### src/rtl/sub_pkg.sv
// Shared definitions for the bit-serial borrow subtractor.
// Holds the FSM state encoding used by the top level.
package sub_pkg;

   typedef enum logic [1:0] {
      S_IDLE = 2'd0,
      S_BUSY = 2'd1,
      S_DONE = 2'd2
   } state_t;

endpackage

### src/rtl/full_subtractor.sv
// One-bit full subtractor: d = a - b - bin, with borrow-out.
// Purely combinational; the serial top reuses a single instance every cycle.
module full_subtractor (
   input  logic a,
   input  logic b,
   input  logic bin,
   output logic d,
   output logic bout
);

   assign d    = a ^ b ^ bin;
   assign bout = (~a & b) | (~(a ^ b) & bin);

endmodule

### src/rtl/serial_borrow_subtractor.sv
// Bit-serial A - B - Bin subtractor with valid/ready handshakes on both sides.
// One bit per cycle, LSB first, through a shared full-subtractor cell and a borrow flop.
module serial_borrow_subtractor
   import sub_pkg::*;
#(
   parameter int WIDTH = 8
) (
   input  logic             clk,
   input  logic             rst,
   input  logic             in_valid,
   output logic             in_ready,
   input  logic [WIDTH-1:0] a,
   input  logic [WIDTH-1:0] b,
   input  logic             bin,
   output logic             out_valid,
   input  logic             out_ready,
   output logic [WIDTH-1:0] diff,
   output logic             bout
);

   localparam int            CW   = $clog2(WIDTH);
   localparam logic [CW-1:0] LAST = CW'(WIDTH - 1);

   state_t           state;
   logic [CW-1:0]    count;
   logic [WIDTH-1:0] a_sh;
   logic [WIDTH-1:0] b_sh;
   logic             borrow;
   logic             d_bit;
   logic             br_next;

   full_subtractor u_fs (
      .a    (a_sh[0]),
      .b    (b_sh[0]),
      .bin  (borrow),
      .d    (d_bit),
      .bout (br_next)
   );

   // Handshake flags are decodes of the state register, so they never glitch on inputs.
   assign in_ready  = (state == S_IDLE);
   assign out_valid = (state == S_DONE);
   assign bout      = borrow;

   always_ff @(posedge clk) begin
      // NOTE: all state is updated with non-blocking assignments so every register
      // sees the pre-edge values of the others (shift regs and borrow move together).
      if (rst) begin
         state  <= S_IDLE;
         count  <= '0;
         a_sh   <= '0;
         b_sh   <= '0;
         diff   <= '0;
         borrow <= 1'b0;
      end else begin
         case (state)
            S_IDLE: begin
               if (in_valid) begin
                  a_sh   <= a;
                  b_sh   <= b;
                  borrow <= bin;
                  count  <= '0;
                  state  <= S_BUSY;
               end
            end
            S_BUSY: begin
               a_sh   <= a_sh >> 1;
               b_sh   <= b_sh >> 1;
               diff   <= {d_bit, diff[WIDTH-1:1]};
               borrow <= br_next;
               // count parks at the last index so it never leaves 0..WIDTH-1.
               if (count == LAST) begin
                  state <= S_DONE;
               end else begin
                  count <= count + 1'b1;
               end
            end
            S_DONE: begin
               if (out_ready) begin
                  state <= S_IDLE;
               end
            end
            default: state <= S_IDLE;
         endcase
      end
   end

endmodule

### config.mk
export PLATFORM = ihp-sg13g2
export DESIGN_NAME = serial_borrow_subtractor
export DESIGN_NICKNAME = d
export VERILOG_FILES = /design/src/rtl/sub_pkg.sv /design/src/rtl/full_subtractor.sv /design/src/rtl/serial_borrow_subtractor.sv
export SDC_FILE = /design/constraint.sdc
export NUM_CORES = 1
export LEC_CHECK = 0
export BUFFER_PORTS_ARGS = -buffer_cell sg13g2_buf_2
export CORE_UTILIZATION = 49
export CTS_CLUSTER_SIZE = 6
export DETAILED_ROUTE_END_ITERATION = 16
export PLACE_DENSITY = 0.73
export SKIP_LAST_GASP = 1
export SLEW_MARGIN = 20
export SYNTH_ARGS = -nofsm -noshare
export SYNTH_HDL_FRONTEND = slang
export SYNTH_SLANG_ARGS = --single-unit
### constraint.sdc
create_clock -name clk -period 2.1 [get_ports clk]
set_clock_uncertainty 0.2 [all_clocks]
set_input_delay 0.21 -clock clk [delete_from_list [all_inputs] [get_ports clk]]
set_output_delay 0.21 -clock clk [all_outputs]
set_load 0.01 [all_outputs]
* Word level (Yosys, flattened, before mapping) *
Cells that the tools add are included.
Widths: inputs -> output; s select.

word-level totals
  logic and storage cells = 39
  register bits after elaboration = 30

operators by class
  reduce and logical (&&, ||, !) cells = 5
  equal/unequal tests = 7
  muxes and demuxes = 13
  bitwise operators = 7
  add/subtract/negate cells = 1

operator list
  kind                 number
  $pmux 8 s2           2
  $mux 8               2
  $mux 2               3
  $mux 3               2
  $ne 2x2->1 const B   3
  $pmux 2 s3           1
  $pmux 3 s2           1
  $reduce_and 3->1     2
  $add 3x1->3 const B  1
  $eq 3x3->1 const B   1
  $and 1x1->1          2
  $eq 2x1->1 const B   1
  $eq 2x2->1 const B   1
  $logic_not 2->1      1
  $ne 2x1->1 const B   1
  $not 1->1            2
  $pmux 1 s2           1
  $reduce_and 2->1     1
  $reduce_bool 2->1    1
  $xor 1x1->1          2
  $mux 1               1
  $or 1x1->1           1

* Longest topological paths before layout *
Gate-level depths: netlist (run 1).

  word-level depth = 5
  gate-level depth with buffers = 6
  gate-level depth less buffers = 4

* Modules after synthesis *
A second synthesis (run 1) with hierarchy kept.

unflattened totals
  cells, all modules = 181
  area total of the unflattened synthesis = 2,964.7 um2

modules (own cells, without submodules)
  module                    cells each  area each (um2)  instances
  serial_borrow_subtractor  176         2,912.1          1
  full_subtractor           5           52.6             1

* Least setup slack after synthesis (run 1) *
OpenSTA, ideal clock, no wires.

  kind = register to register
  start = register state[0]
  end = register a_sh[6]
  stages on the path, launching flop included = 6
  period minus slack after synthesis = 1.023 ns
  arrival = 0.685 ns
  path slack = 1.077 ns
  setup time = 0.138 ns
  cell sequence = dfrbpq_1 -> nor2b_2 -> buf_8 -> buf_8 -> a21oi_1 -> a221oi_1

on the way
  longest elaborated chain between the ends = 3
  elaborated cells on any way between the ends = 6
  classes of those cells = eq/ne: 2; mux: 1; reduce/logical: 3

ends and longest elaborated chain
  element                                                                  RTL line                        RTL
  from (decl)                                                              serial_borrow_subtractor.sv:24  state_t state;
  from (signal assigned)                                                   serial_borrow_subtractor.sv:49  state <= S_IDLE;
  from (signal assigned)                                                   serial_borrow_subtractor.sv:63  state <= S_BUSY;
  from (signal assigned)                                                   serial_borrow_subtractor.sv:73  state <= S_DONE;
  $eq 2x1->1 / $logic_not 2->1 (equally long branches)                     serial_borrow_subtractor.sv:56  case (state)
  $reduce_bool 2->1 (no source line) / $ne 2x2->1 (equally long branches)  --
  $reduce_and 2->1 (no source line)                                        --
  to (signal assigned)                                                     serial_borrow_subtractor.sv:67  a_sh <= a_sh >> 1;
  to (decl)                                                                serial_borrow_subtractor.sv:26  logic [WIDTH-1:0] a_sh;

Parallel ways exist; a longest one is shown, timed or not.
A chain may end at the register's enable or synchronous reset.

* Worst setup path after layout (run 1) *
Same ends and word-level chain as after synthesis.

==> flow_summary_export.csv, run 1 <==
group,metric,value,unit
status,outcome,"finished, final reports clean",
logic_synthesis,synth_cell_types,22,
power,ir_drop,3.375,mV
timing,drv_fanout,0,
power,p_per_area,345.6,mW/mm^2
floorplan,taps,0,
timing,period_share,68.26,%
cells_and_area,num-nets-final,274,
timing,finalSetupViolations,0,
route,antenna_left,0,
route,wl_metal2,2.769,mm
cells_and_area,antenna_cells,0,
route,first_pass_iters,4,
flow_run,maxCapViolCount,0,
route,metal3_wirelength,2.082,mm
route,drt_iter0_markers,81,
logic_synthesis,ys_seq_area_share,53.75,%
cts,cts_root_buffer,"buf_4",
power,comb_power_share,9.5,%
cts,cts-buffers-inserted,9,
worst_setup_path,cp-start-kind,"flip-flop",
cells_and_area,seq_area,0.001470,sq mm
power,p_leak,130.5,nW
placement,dp_hpwl,3.831,mm
grt,grt.total_usage,6.377,%
worst_setup_path,cp.required,1970,ps
cells_and_area,drive_gt1_share,16.60,%
cts,clkLatencyLatePin,220,ps
worst_setup_path,worstPathArrival,1300,ps
worst_setup_path,crit_type,"flip-flop to flip-flop",
placement,place.gp.congestion,0.4736,
power,p_int,1.025,mW
worst_setup_path,max_stage_delay,240,ps
logic_synthesis,ys_seq_elements,30,
floorplan,die_area,0.01203,sq mm
logic_synthesis,synth_area,0.002734,sq mm
cells_and_area,layout-area-overhead-vs-synth,30.46,%
route,viasPerCell,5.202,
floorplan,io_pins,32,
floorplan,initial_core_util,51.17,%
timing,relSlewSlack,89.69,%
worst_setup_path,cp_num_buf_inv,2,
cts,cts_max_level,3,
cts,clock_path_buffers,2,
logic_synthesis,syn_avg_cell_area,16.77,sq um
cts,path_clk_slew,40,ps
route,wl_per_cell,19.46,um
worst_setup_path,critical_path.top_delay_family,"buffers and inverters",
power,p_sw,0.2079,mW
timing,tightest_slew,258.5,ps
route,drc,0,
route,route.metal4.wl,70,um
timing,tns,0,ps
logic_synthesis,syn_inst,163,
placement,dp_cells,224,
floorplan,fp.dieW,109.7,um
worst_setup_path,cp-end-kind,"flip-flop",
timing,clock.fmax,0.6976,GHz
cells_and_area,final_cell_count_no_fill,253,
power,sw_frac_of_total,16.86,%
cells_and_area,final_util,66.76,%
timing,hold_viol,0,
worst_setup_path,crit_top_cell,"buf_1",
timing,rsz0062_at_grt,"false",
timing,hold_ws,48.40,ps
power,p_clk_share,23.7,%
grt,grt_pass1_vias,1434,
cells_and_area,nFillCells,273,
placement,io_buffers,31,
grt,overflow,0,
power,pwr-share-seq,66.8,%
worst_setup_path,cp_slowest_cell,"dfrbpq_1",
worst_setup_path,crit_path_max_fanout,8,
floorplan,coreArea,0.005343,sq mm
cts,clkSinkCount,30,
cts,cts_tree,"built",
worst_hold_path,hold_path_class,"input port to flip-flop",
grt,antenna_found_initial,0,
logic_synthesis,synth_flop_cell,"dfrbpq_1",
logic_synthesis,synth_warnings,1,
floorplan,die_h,109.7,um
grt,grt_pass1_wl,8.517,mm
timing,maxSlewViolCount,0,
route,wirelength,4.923,mm
worst_setup_path,worstPathCellList,"nor2b_2 > buf_1 > buf_1 > a21oi_1 > a221oi_1",
grt,grt_max_degree,9,
route,via_count,1316,
floorplan,rows,19,
cells_and_area,multi_input_comb_area,972.5,sq um
timing,min_period,1433,ps
[power groups by stage]
stage          combinational [mW]  sequential, mW  clock, mW
2_1_floorplan              0.0757           0.828          0
3_3_place_gp               0.0916           0.830          0
3_5_place_dp               0.0950           0.832          0
4_1_cts                     0.115           0.823      0.303
5_1_grt                     0.133           0.826      0.328
6_report                    0.117           0.824      0.292
[routing by layer]
metal | part of all wire, % | GRT usage (%) | vias up
Metal3 | 42 | 9.358 | 19
Metal2 | 56 | 17.15 | 568
Metal5 | 0 | 0 | -
Metal1 | - | - | 729
Metal4 | 1.4 | 0.03997 | 0
[final cells by class]
type | instances | share of cell area (%)
Tie cell | 30 | 6.104
Multi-Input combinational cell | 103 | 27.26
Timing Repair Buffer | 63 | 18.97
Sequential cell | 30 | 41.20
Inverter | 16 | 2.492
Clock buffer | 9 | 3.662
Clock inverter | 2 | 0.3052
[metrics by stage]
stage | total power, mW | cell area, sq um | setup slack, ps
3_3_place_gp | 0.9218 | 3132 | 718.0
3_5_place_dp | 0.9267 | 3132 | 669.9
2_1_floorplan | 0.9035 | 2945 | 1077
4_1_cts | 1.241 | 3551 | 683.9
6_report | 1.233 | 3567 | 666.6
5_1_grt | 1.287 | 3567 | 542.6
[registers in the layout (all words and copies together), names as in the netlist]
signal	cells
a_sh	8
b_sh	8
bout	1
count	3
diff	8
state	2
[layout by cell type, fill, tap and decap left out, types with 5 or more instances in the layout]
cell type,instances
a22oi_1,5
nor2_1,8
tiehi,30
a21oi_1,27
a221oi_1,14
inv_1,17
dlygate4sd3_1,18
buf_1,14
buf_4,9
buf_2,31
dfrbpq_1,30
nand2_1,33
[path summary, 6_finish.rpt]
| path | start | to | slack [ps] | cells after the start |
|---|---|---|---|---|
| min reg2reg | diff[0]$_SDFFE_PP0P_ | diff[0]$_SDFFE_PP0P_ | 100 | 2 |
| max | state[0]$_SDFFE_PP0P_ | a_sh[6]$_SDFFE_PP0P_ | 670 | 5 |
| max reg2reg | state[0]$_SDFFE_PP0P_ | a_sh[6]$_SDFFE_PP0P_ | 670 | 5 |
| min | out_ready | state[1]$_SDFFE_PP0P_ | 50 | 4 |
[kinds of logic (layout without fill, tap and decap cells)]
| logic type | after synthesis | after routing | synth area share (%) |
|---|---|---|---|
| flip-flops | 30 | 30 | 53.75 |
| buffers and inverters | 29 | 90 | 10.42 |
| AND/OR/NAND/NOR | 50 | 50 | 14.00 |
| other | 1 | 30 | 0.2654 |
| AO/OA/AOI/OAI | 50 | 50 | 19.97 |
| XOR/XNOR | 3 | 3 | 1.593 |
[worst reg2reg max path, delay by kind of cell, from the launching register on]
kind / cells / stage delay (ps)
buffers and inverters: 2 / 390
AOI/OAI and AO/OA: 2 / 260
and+or+nand+nor: 1 / 200
DFF: 1 / 240
[cell usage after synthesis, drive strengths merged, types with 2 or more instances]
master / number / area share (%)
a21o: 2 / 0.93
a21oi: 27 / 9.0
a221oi: 14 / 7.4
a22oi: 5 / 2.0
buf: 13 / 7.2
dfrbpq: 30 / 54
inv: 16 / 3.3
nand2: 33 / 8.8
nand2b: 2 / 0.66
nor2: 8 / 2.1
nor2b: 2 / 0.80
nor3: 3 / 1.0
o21ai: 2 / 0.66
xnor2: 3 / 1.6
[repair_timing]
item | in CTS | in global routing
resized for setup | 0 | 0
endpoints found under the hold margin | 18 | 1
setup buffers | 0 | 0
hold buffers | 17 | 1
Note: power is estimated with default switching activity, not from simulation.
==> inputs of run 2 (changes only) <==
--- a/config.mk
+++ b/config.mk
@@ -5,6 +5,7 @@
 export SDC_FILE = /design/constraint.sdc
 export NUM_CORES = 1
 export LEC_CHECK = 0
+export ABC_AREA = 1
 export BUFFER_PORTS_ARGS = -buffer_cell sg13g2_buf_2
 export CORE_UTILIZATION = 49
 export CTS_CLUSTER_SIZE = 6
==> constraint.sdc (replaced) <==
create_clock -name clk -period 1.4 [get_ports clk]
set_clock_uncertainty 0.2 [all_clocks]
set_input_delay 0.14 -clock clk [delete_from_list [all_inputs] [get_ports clk]]
set_output_delay 0.14 -clock clk [all_outputs]
set_load 0.01 [all_outputs]
==> flow_summary_export.csv, run 2 <==
group,metric,value,unit
cells_and_area,final_common_cell,"a21oi_1",
route,viasPerCell,5.011,
timing,drv_fanout,0,
cts,clkSinkCount,30,
power,comb_power_share,18.0,%
route,wirelength,5.046,mm
grt,overflow,0,
route,drc,0,
cts,clock_path_buffers,2,
power,sw_frac_of_total,20.94,%
power,pwr-share-seq,62.1,%
worst_setup_path,cp.required,1290,ps
floorplan,io_pins,32,
timing,maxSlewViolCount,0,
flow_run,maxCapViolCount,0,
route,drt_iter0_markers,64,
logic_synthesis,yosysTopAreaCell,"dfrbpq_1",
cells_and_area,final_cell_count_no_fill,262,
cts,cts_tree,"built",
worst_hold_path,hold_path_class,"input port to flip-flop",
logic_synthesis,syn_avg_cell_area,16.98,sq um
floorplan,initial_core_util,52.09,%
worst_setup_path,crit_path_max_fanout,8,
worst_setup_path,worstPathArrival,1200,ps
timing,min_period,1313,ps
cells_and_area,top_regs,"a_sh (8), b_sh (8), diff (8)",
logic_synthesis,synth_top_cell_area_share,52.46,%
route,antenna_left,0,
grt,grt.total_usage,6.437,%
cells_and_area,num-nets-final,283,
worst_setup_path,reg2reg_depth,4,
grt,grt_max_degree,9,
worst_setup_path,crit_type,"input port to flip-flop",
placement,dp_hpwl,3.845,mm
grt,grt_pass1_vias,1431,
logic_synthesis,synth_cell_types,21,
placement,dp_cells,230,
cells_and_area,final_area,0.003720,sq mm
power,p_per_area,590.7,mW/mm^2
cts,cts_resized,0,
placement,place.gp.congestion,0.4874,
worst_hold_path,holdPathStages,6,
floorplan,fp.dieW,110.6,um
cells_and_area,antenna_cells,0,
floorplan,rows,19,
power,p_sw,0.4601,mW
timing,rsz0062_at_grt,"false",
worst_setup_path,cp-end-kind,"flip-flop",
floorplan,die_h,110.6,um
status,outcome,"finished, final reports clean",
power,p_leak,127.1,nW
cells_and_area,drive_gt1_share,22.52,%
logic_synthesis,synth_common_cells,"34 x a21oi_1, 30 x dfrbpq_1, 25 x o21ai_1",
placement,place_area,0.003235,sq mm
cts,cts_max_level,3,
logic_synthesis,synth_warnings,1,
power,p_clk_share,19.9,%
cells_and_area,final_util,69.16,%
floorplan,die_area,0.01223,sq mm
logic_synthesis,ys_seq_elements,30,
placement,io_buffers,31,
timing,period_share,93.75,%
cts,postCtsSetupBuffers,0,
cts,clkLatencyLatePin,210,ps
worst_setup_path,cp-start-kind,"input port",
route,via_count,1313,
route,wl_per_cell,19.26,um
logic_synthesis,synth_flop_cell,"dfrbpq_1",
floorplan,coreArea,0.005378,sq mm
floorplan,taps,0,
cts,hold_buffers,21,
grt,antenna_found_initial,0,
timing,tns,0,ps
power,p_int,1.737,mW
cts,cts_root_buffer,"buf_4",
logic_synthesis,yosysMostFrequentCell,"a21oi_1",
cts,path_clk_slew,40,ps
timing,relSlewSlack,91.33,%
grt,grt_pass1_wl,8.553,mm
timing,finalSetupViolations,0,
cells_and_area,layout-area-overhead-vs-synth,32.77,%
timing,hold_viol,0,
cts,cts-buffers-inserted,9,
logic_synthesis,synth_area,0.002801,sq mm
power,ir_drop,5.168,mV
cells_and_area,final_cell_mix,"34 x a21oi_1, 32 x buf_2, 30 x dfrbpq_1, 30 x tiehi, 25 x o21ai_1",
route,first_pass_iters,4,
cells_and_area,nFillCells,275,
timing,hold_ws,34.25,ps
logic_synthesis,ys_seq_area_share,52.46,%
logic_synthesis,synth_area_leaders,"dfrbpq_1 52%, a21oi_1 11%, o21ai_1 8.1%",
logic_synthesis,syn_inst,165,
timing,tightest_slew,217.3,ps
timing,clock.fmax,0.7619,GHz
==> run 2: cell count changes after synthesis, moves of 6 or more <==
cell and delta:
nor2_1 -6, a221oi_1 -14, a21oi_2 +13, nor2b_1 +13, a21oi_1 +7, nand2_1 -21
o21ai_1 +23
==> run 2: metal layers <==
metal | wire length [um] | track usage, % | up-vias
Metal4 | 78 | 0 | 0
Metal1 | - | - | 747
Metal2 | 3056 | 19.12 | 547
Metal5 | 0 | 0 | -
Metal3 | 1911 | 8.128 | 19
==> run 2: worst max-delay path: stages <==
cell and delay [ps]:
dlygate4sd3_1 360, buf_2 100, inv_1 50, a21oi_2 160
buf_1 200, o21ai_1 100, a21oi_1 80
==> run 2: through the flow <==
step                setup WS (ps)  power (mW)
global route                5.791       2.310
global placement            287.9       1.711
floorplan                   454.1       1.651
finish                      87.43       2.197
detailed placement          209.7       1.733
CTS                         112.7       2.215
==> run 2: logic make-up after synthesis <==
| kind of cell | Yosys count | share of synthesized area, % |
|---|---|---|
| and+or+nand+nor | 37 | 11.27 |
| DFF | 30 | 52.46 |
| buffers and inverters | 22 | 8.614 |
| xor gates and xnor gates | 3 | 1.554 |
| AOI/OAI and AO/OA | 72 | 25.84 |
| other | 1 | 0.2591 |
==> run 2: power groups by stage <==
stage	Clock [mW]	Combinational, mW	Sequential [mW]
global placement	0	0.340	1.37
finish	0.437	0.395	1.36
CTS	0.453	0.396	1.37
floorplan	0	0.280	1.37
detailed placement	0	0.357	1.38
global route	0.490	0.445	1.37
==> run 2: path summary, 6_finish.rpt <==
path                           endpoint                   from  slack, ps
hold reg to reg   count[2]$_SDFFE_PP0P_  count[2]$_SDFFE_PP0P_        100
hold / removal    state[1]$_SDFFE_PP0P_              out_ready         30
setup reg to reg   b_sh[7]$_SDFFE_PP0P_  state[1]$_SDFFE_PP0P_        130
setup / recovery   b_sh[5]$_SDFFE_PP0P_               in_valid         90
==> run 2: final cells by class <==
class	instances	area [sq um]	share of cell area [%]
Sequential cell	30	1470	39.51
Clock inverter	2	10.89	0.2927
Timing Repair Buffer	67	734.8	19.76
Multi-Input combinational cell	112	1083	29.12
Tie cell	30	217.7	5.854
Clock buffer	9	130.6	3.512
Inverter	12	72.58	1.951
==> inputs of run 3 (changes only) <==
--- a/config.mk
+++ b/config.mk
@@ -7,10 +7,9 @@
 export LEC_CHECK = 0
 export ABC_AREA = 1
 export BUFFER_PORTS_ARGS = -buffer_cell sg13g2_buf_2
-export CORE_UTILIZATION = 49
+export CORE_UTILIZATION = 40
 export CTS_CLUSTER_SIZE = 6
 export DETAILED_ROUTE_END_ITERATION = 16
-export PLACE_DENSITY = 0.73
 export SKIP_LAST_GASP = 1
 export SLEW_MARGIN = 20
 export SYNTH_ARGS = -nofsm -noshare
==> flow_summary_export.csv, run 3 (synthesis gave the netlist of run 2 again) <==
group,metric,value,unit
flow_run,maxCapViolCount,0,
grt,grt_pass1_vias,1375,
cells_and_area,final_area,0.003736,sq mm
floorplan,taps,0,
floorplan,initial_core_util,42.50,%
cts,clkSinkCount,30,
floorplan,io_pins,32,
cts,clock_path_buffers,2,
cts,cts_tree,"built",
timing,period_share,90.52,%
cts,cts_resized,0,
route,first_pass_iters,4,
worst_setup_path,setup.worst_path.start,"in_valid",
placement,place_area,0.003268,sq mm
cells_and_area,drive_gt1_share,23.37,%
cells_and_area,final_util,56.67,%
timing,rsz0062_at_grt,"false",
timing,relSlewSlack,90.48,%
route,viasPerCell,4.862,
grt,grt_max_degree,9,
route,drc,0,
floorplan,die_area,0.01409,sq mm
power,ir_drop,4.087,mV
cells_and_area,num-nets-final,282,
worst_setup_path,timing.rr.end,"a_sh[7]$_SDFFE_PP0P_",
cells_and_area,top_regs,"a_sh (8), b_sh (8), diff (8)",
floorplan,rows,21,
placement,place.gp.congestion,0.4926,
timing,min_period,1267,ps
route,wl_per_cell,17.34,um
power,p_per_area,588.6,mW/mm^2
cts,postCtsSetupBuffers,0,
grt,grt.total_usage,4.899,%
route,drt_iter0_markers,62,
cts,hold_buffers,20,
grt,antenna_found_initial,0,
placement,dp_worst_setup_slack,247.0,ps
worst_setup_path,cp-end-kind,"flip-flop",
floorplan,fp.dieW,118.7,um
route,via_count,1269,
cells_and_area,layout-area-overhead-vs-synth,33.35,%
cts,cts-buffers-inserted,9,
cts,clkLatencyLatePin,220,ps
worst_hold_path,hold_start,"out_ready",
timing,clock.fmax,0.7891,GHz
placement,dp_hpwl,3.423,mm
timing,fin_ws,132.8,ps
worst_setup_path,reg2reg_depth,4,
status,outcome,"finished, final reports clean",
grt,grt_pass1_wl,7.495,mm
floorplan,coreArea,0.006592,sq mm
worst_setup_path,cp.required,1290,ps
worst_setup_path,crit_type,"input port to flip-flop",
cts,path_clk_slew,40,ps
timing,drv_fanout,0,
timing,tns,0,ps
cts,cts_root_buffer,"buf_4",
cells_and_area,antenna_cells,0,
worst_setup_path,cp_slowest_cell,"dlygate4sd3_1",
timing,finalSetupViolations,0,
worst_setup_path,r2r_setup_slack,170,ps
timing,hold_viol,0,
cells_and_area,final_common_cell,"a21oi_1",
cells_and_area,final_cell_mix,"34 x a21oi_1, 32 x buf_2, 30 x dfrbpq_1, 30 x tiehi, 25 x o21ai_1",
timing,maxSlewViolCount,0,
worst_setup_path,worstPathArrival,1160,ps
worst_setup_path,r2r-start,"state[1]$_SDFFE_PP0P_",
floorplan,die_h,118.7,um
placement,io_buffers,31,
cts,cts_max_level,3,
grt,overflow,0,
worst_setup_path,endpoint,"b_sh[5]$_SDFFE_PP0P_",
route,antenna_left,0,
worst_setup_path,crit_path_max_fanout,8,
worst_hold_path,hold_path_class,"input port to flip-flop",
timing,tightest_slew,238.8,ps
worst_setup_path,max_stage_delay,350,ps
worst_setup_path,worstPathCellList,"dlygate4sd3_1 > buf_2 > inv_1 > a21oi_2 > buf_1 > buf_8 > o21ai_1 > a21oi_1",
power,p_leak,193.9,nW
worst_setup_path,cp-start-kind,"input port",
route,wirelength,4.525,mm
run 3: changes by cell type in the layout (fill, tap and decap cells not counted):
cell           change
buf_8              +2
dlygate4sd3_1      -1
buf_1              -2
run 3: stage by stage:
stage / power [mW] / hold slack (ps) / cells
CTS: 2.219 / 24.47 / 261
global route: 2.315 / 38.52 / 261
global placement: 1.738 / 94.16 / 230
finish: 2.199 / 26.74 / 261
floorplan: 1.651 / -7.283 / 194
detailed placement: 1.743 / 96.70 / 230
run 3: layout make-up:
| type | instances | area (sq um) |
|---|---|---|
| tie cells | 30 | 217.7 |
| clock buffers | 9 | 130.6 |
| multi-input cells | 112 | 1083 |
| fillers | 397 | 2856 |
| flip-flops and latches | 30 | 1470 |
| repair buffers | 66 | 751.2 |
| inverters | 12 | 72.58 |
| clock inverters | 2 | 10.89 |
run 3: critical path, delay by kind of cell:
kind	cells	cell delay [ps]
AOI/OAI and AO/OA	3	280
buffers and inverters	5	750
run 3: how the worst min path moves through the flow:
stage	cells past startpoint	to
after floorplan	1	a_sh[7]$_SDFFE_PP0P_
after global placement	2	count[2]$_SDFFE_PP0P_
after detailed placement	2	a_sh[7]$_SDFFE_PP0P_
after CTS	6	state[1]$_SDFFE_PP0P_
after global routing	6	state[1]$_SDFFE_PP0P_
final	6	state[1]$_SDFFE_PP0P_
run 3: metal layers:
metal | share of wire (%) | routed length, um | vias up | global-route usage (%)
Metal1 | - | - | 746 | -
Metal2 | 56 | 2523 | 512 | 13.11
Metal3 | 42 | 1919 | 8 | 7.219
Metal4 | 1.6 | 74 | 3 | 0
Metal5 | 0.15 | 7 | - | 0
run 3: power breakdown:
part           total [mW]  switching, mW  internal, mW
combinational       0.399          0.199         0.200
clock               0.437          0.198         0.239
sequential           1.36         0.0503          1.31
total                2.20          0.448          1.75
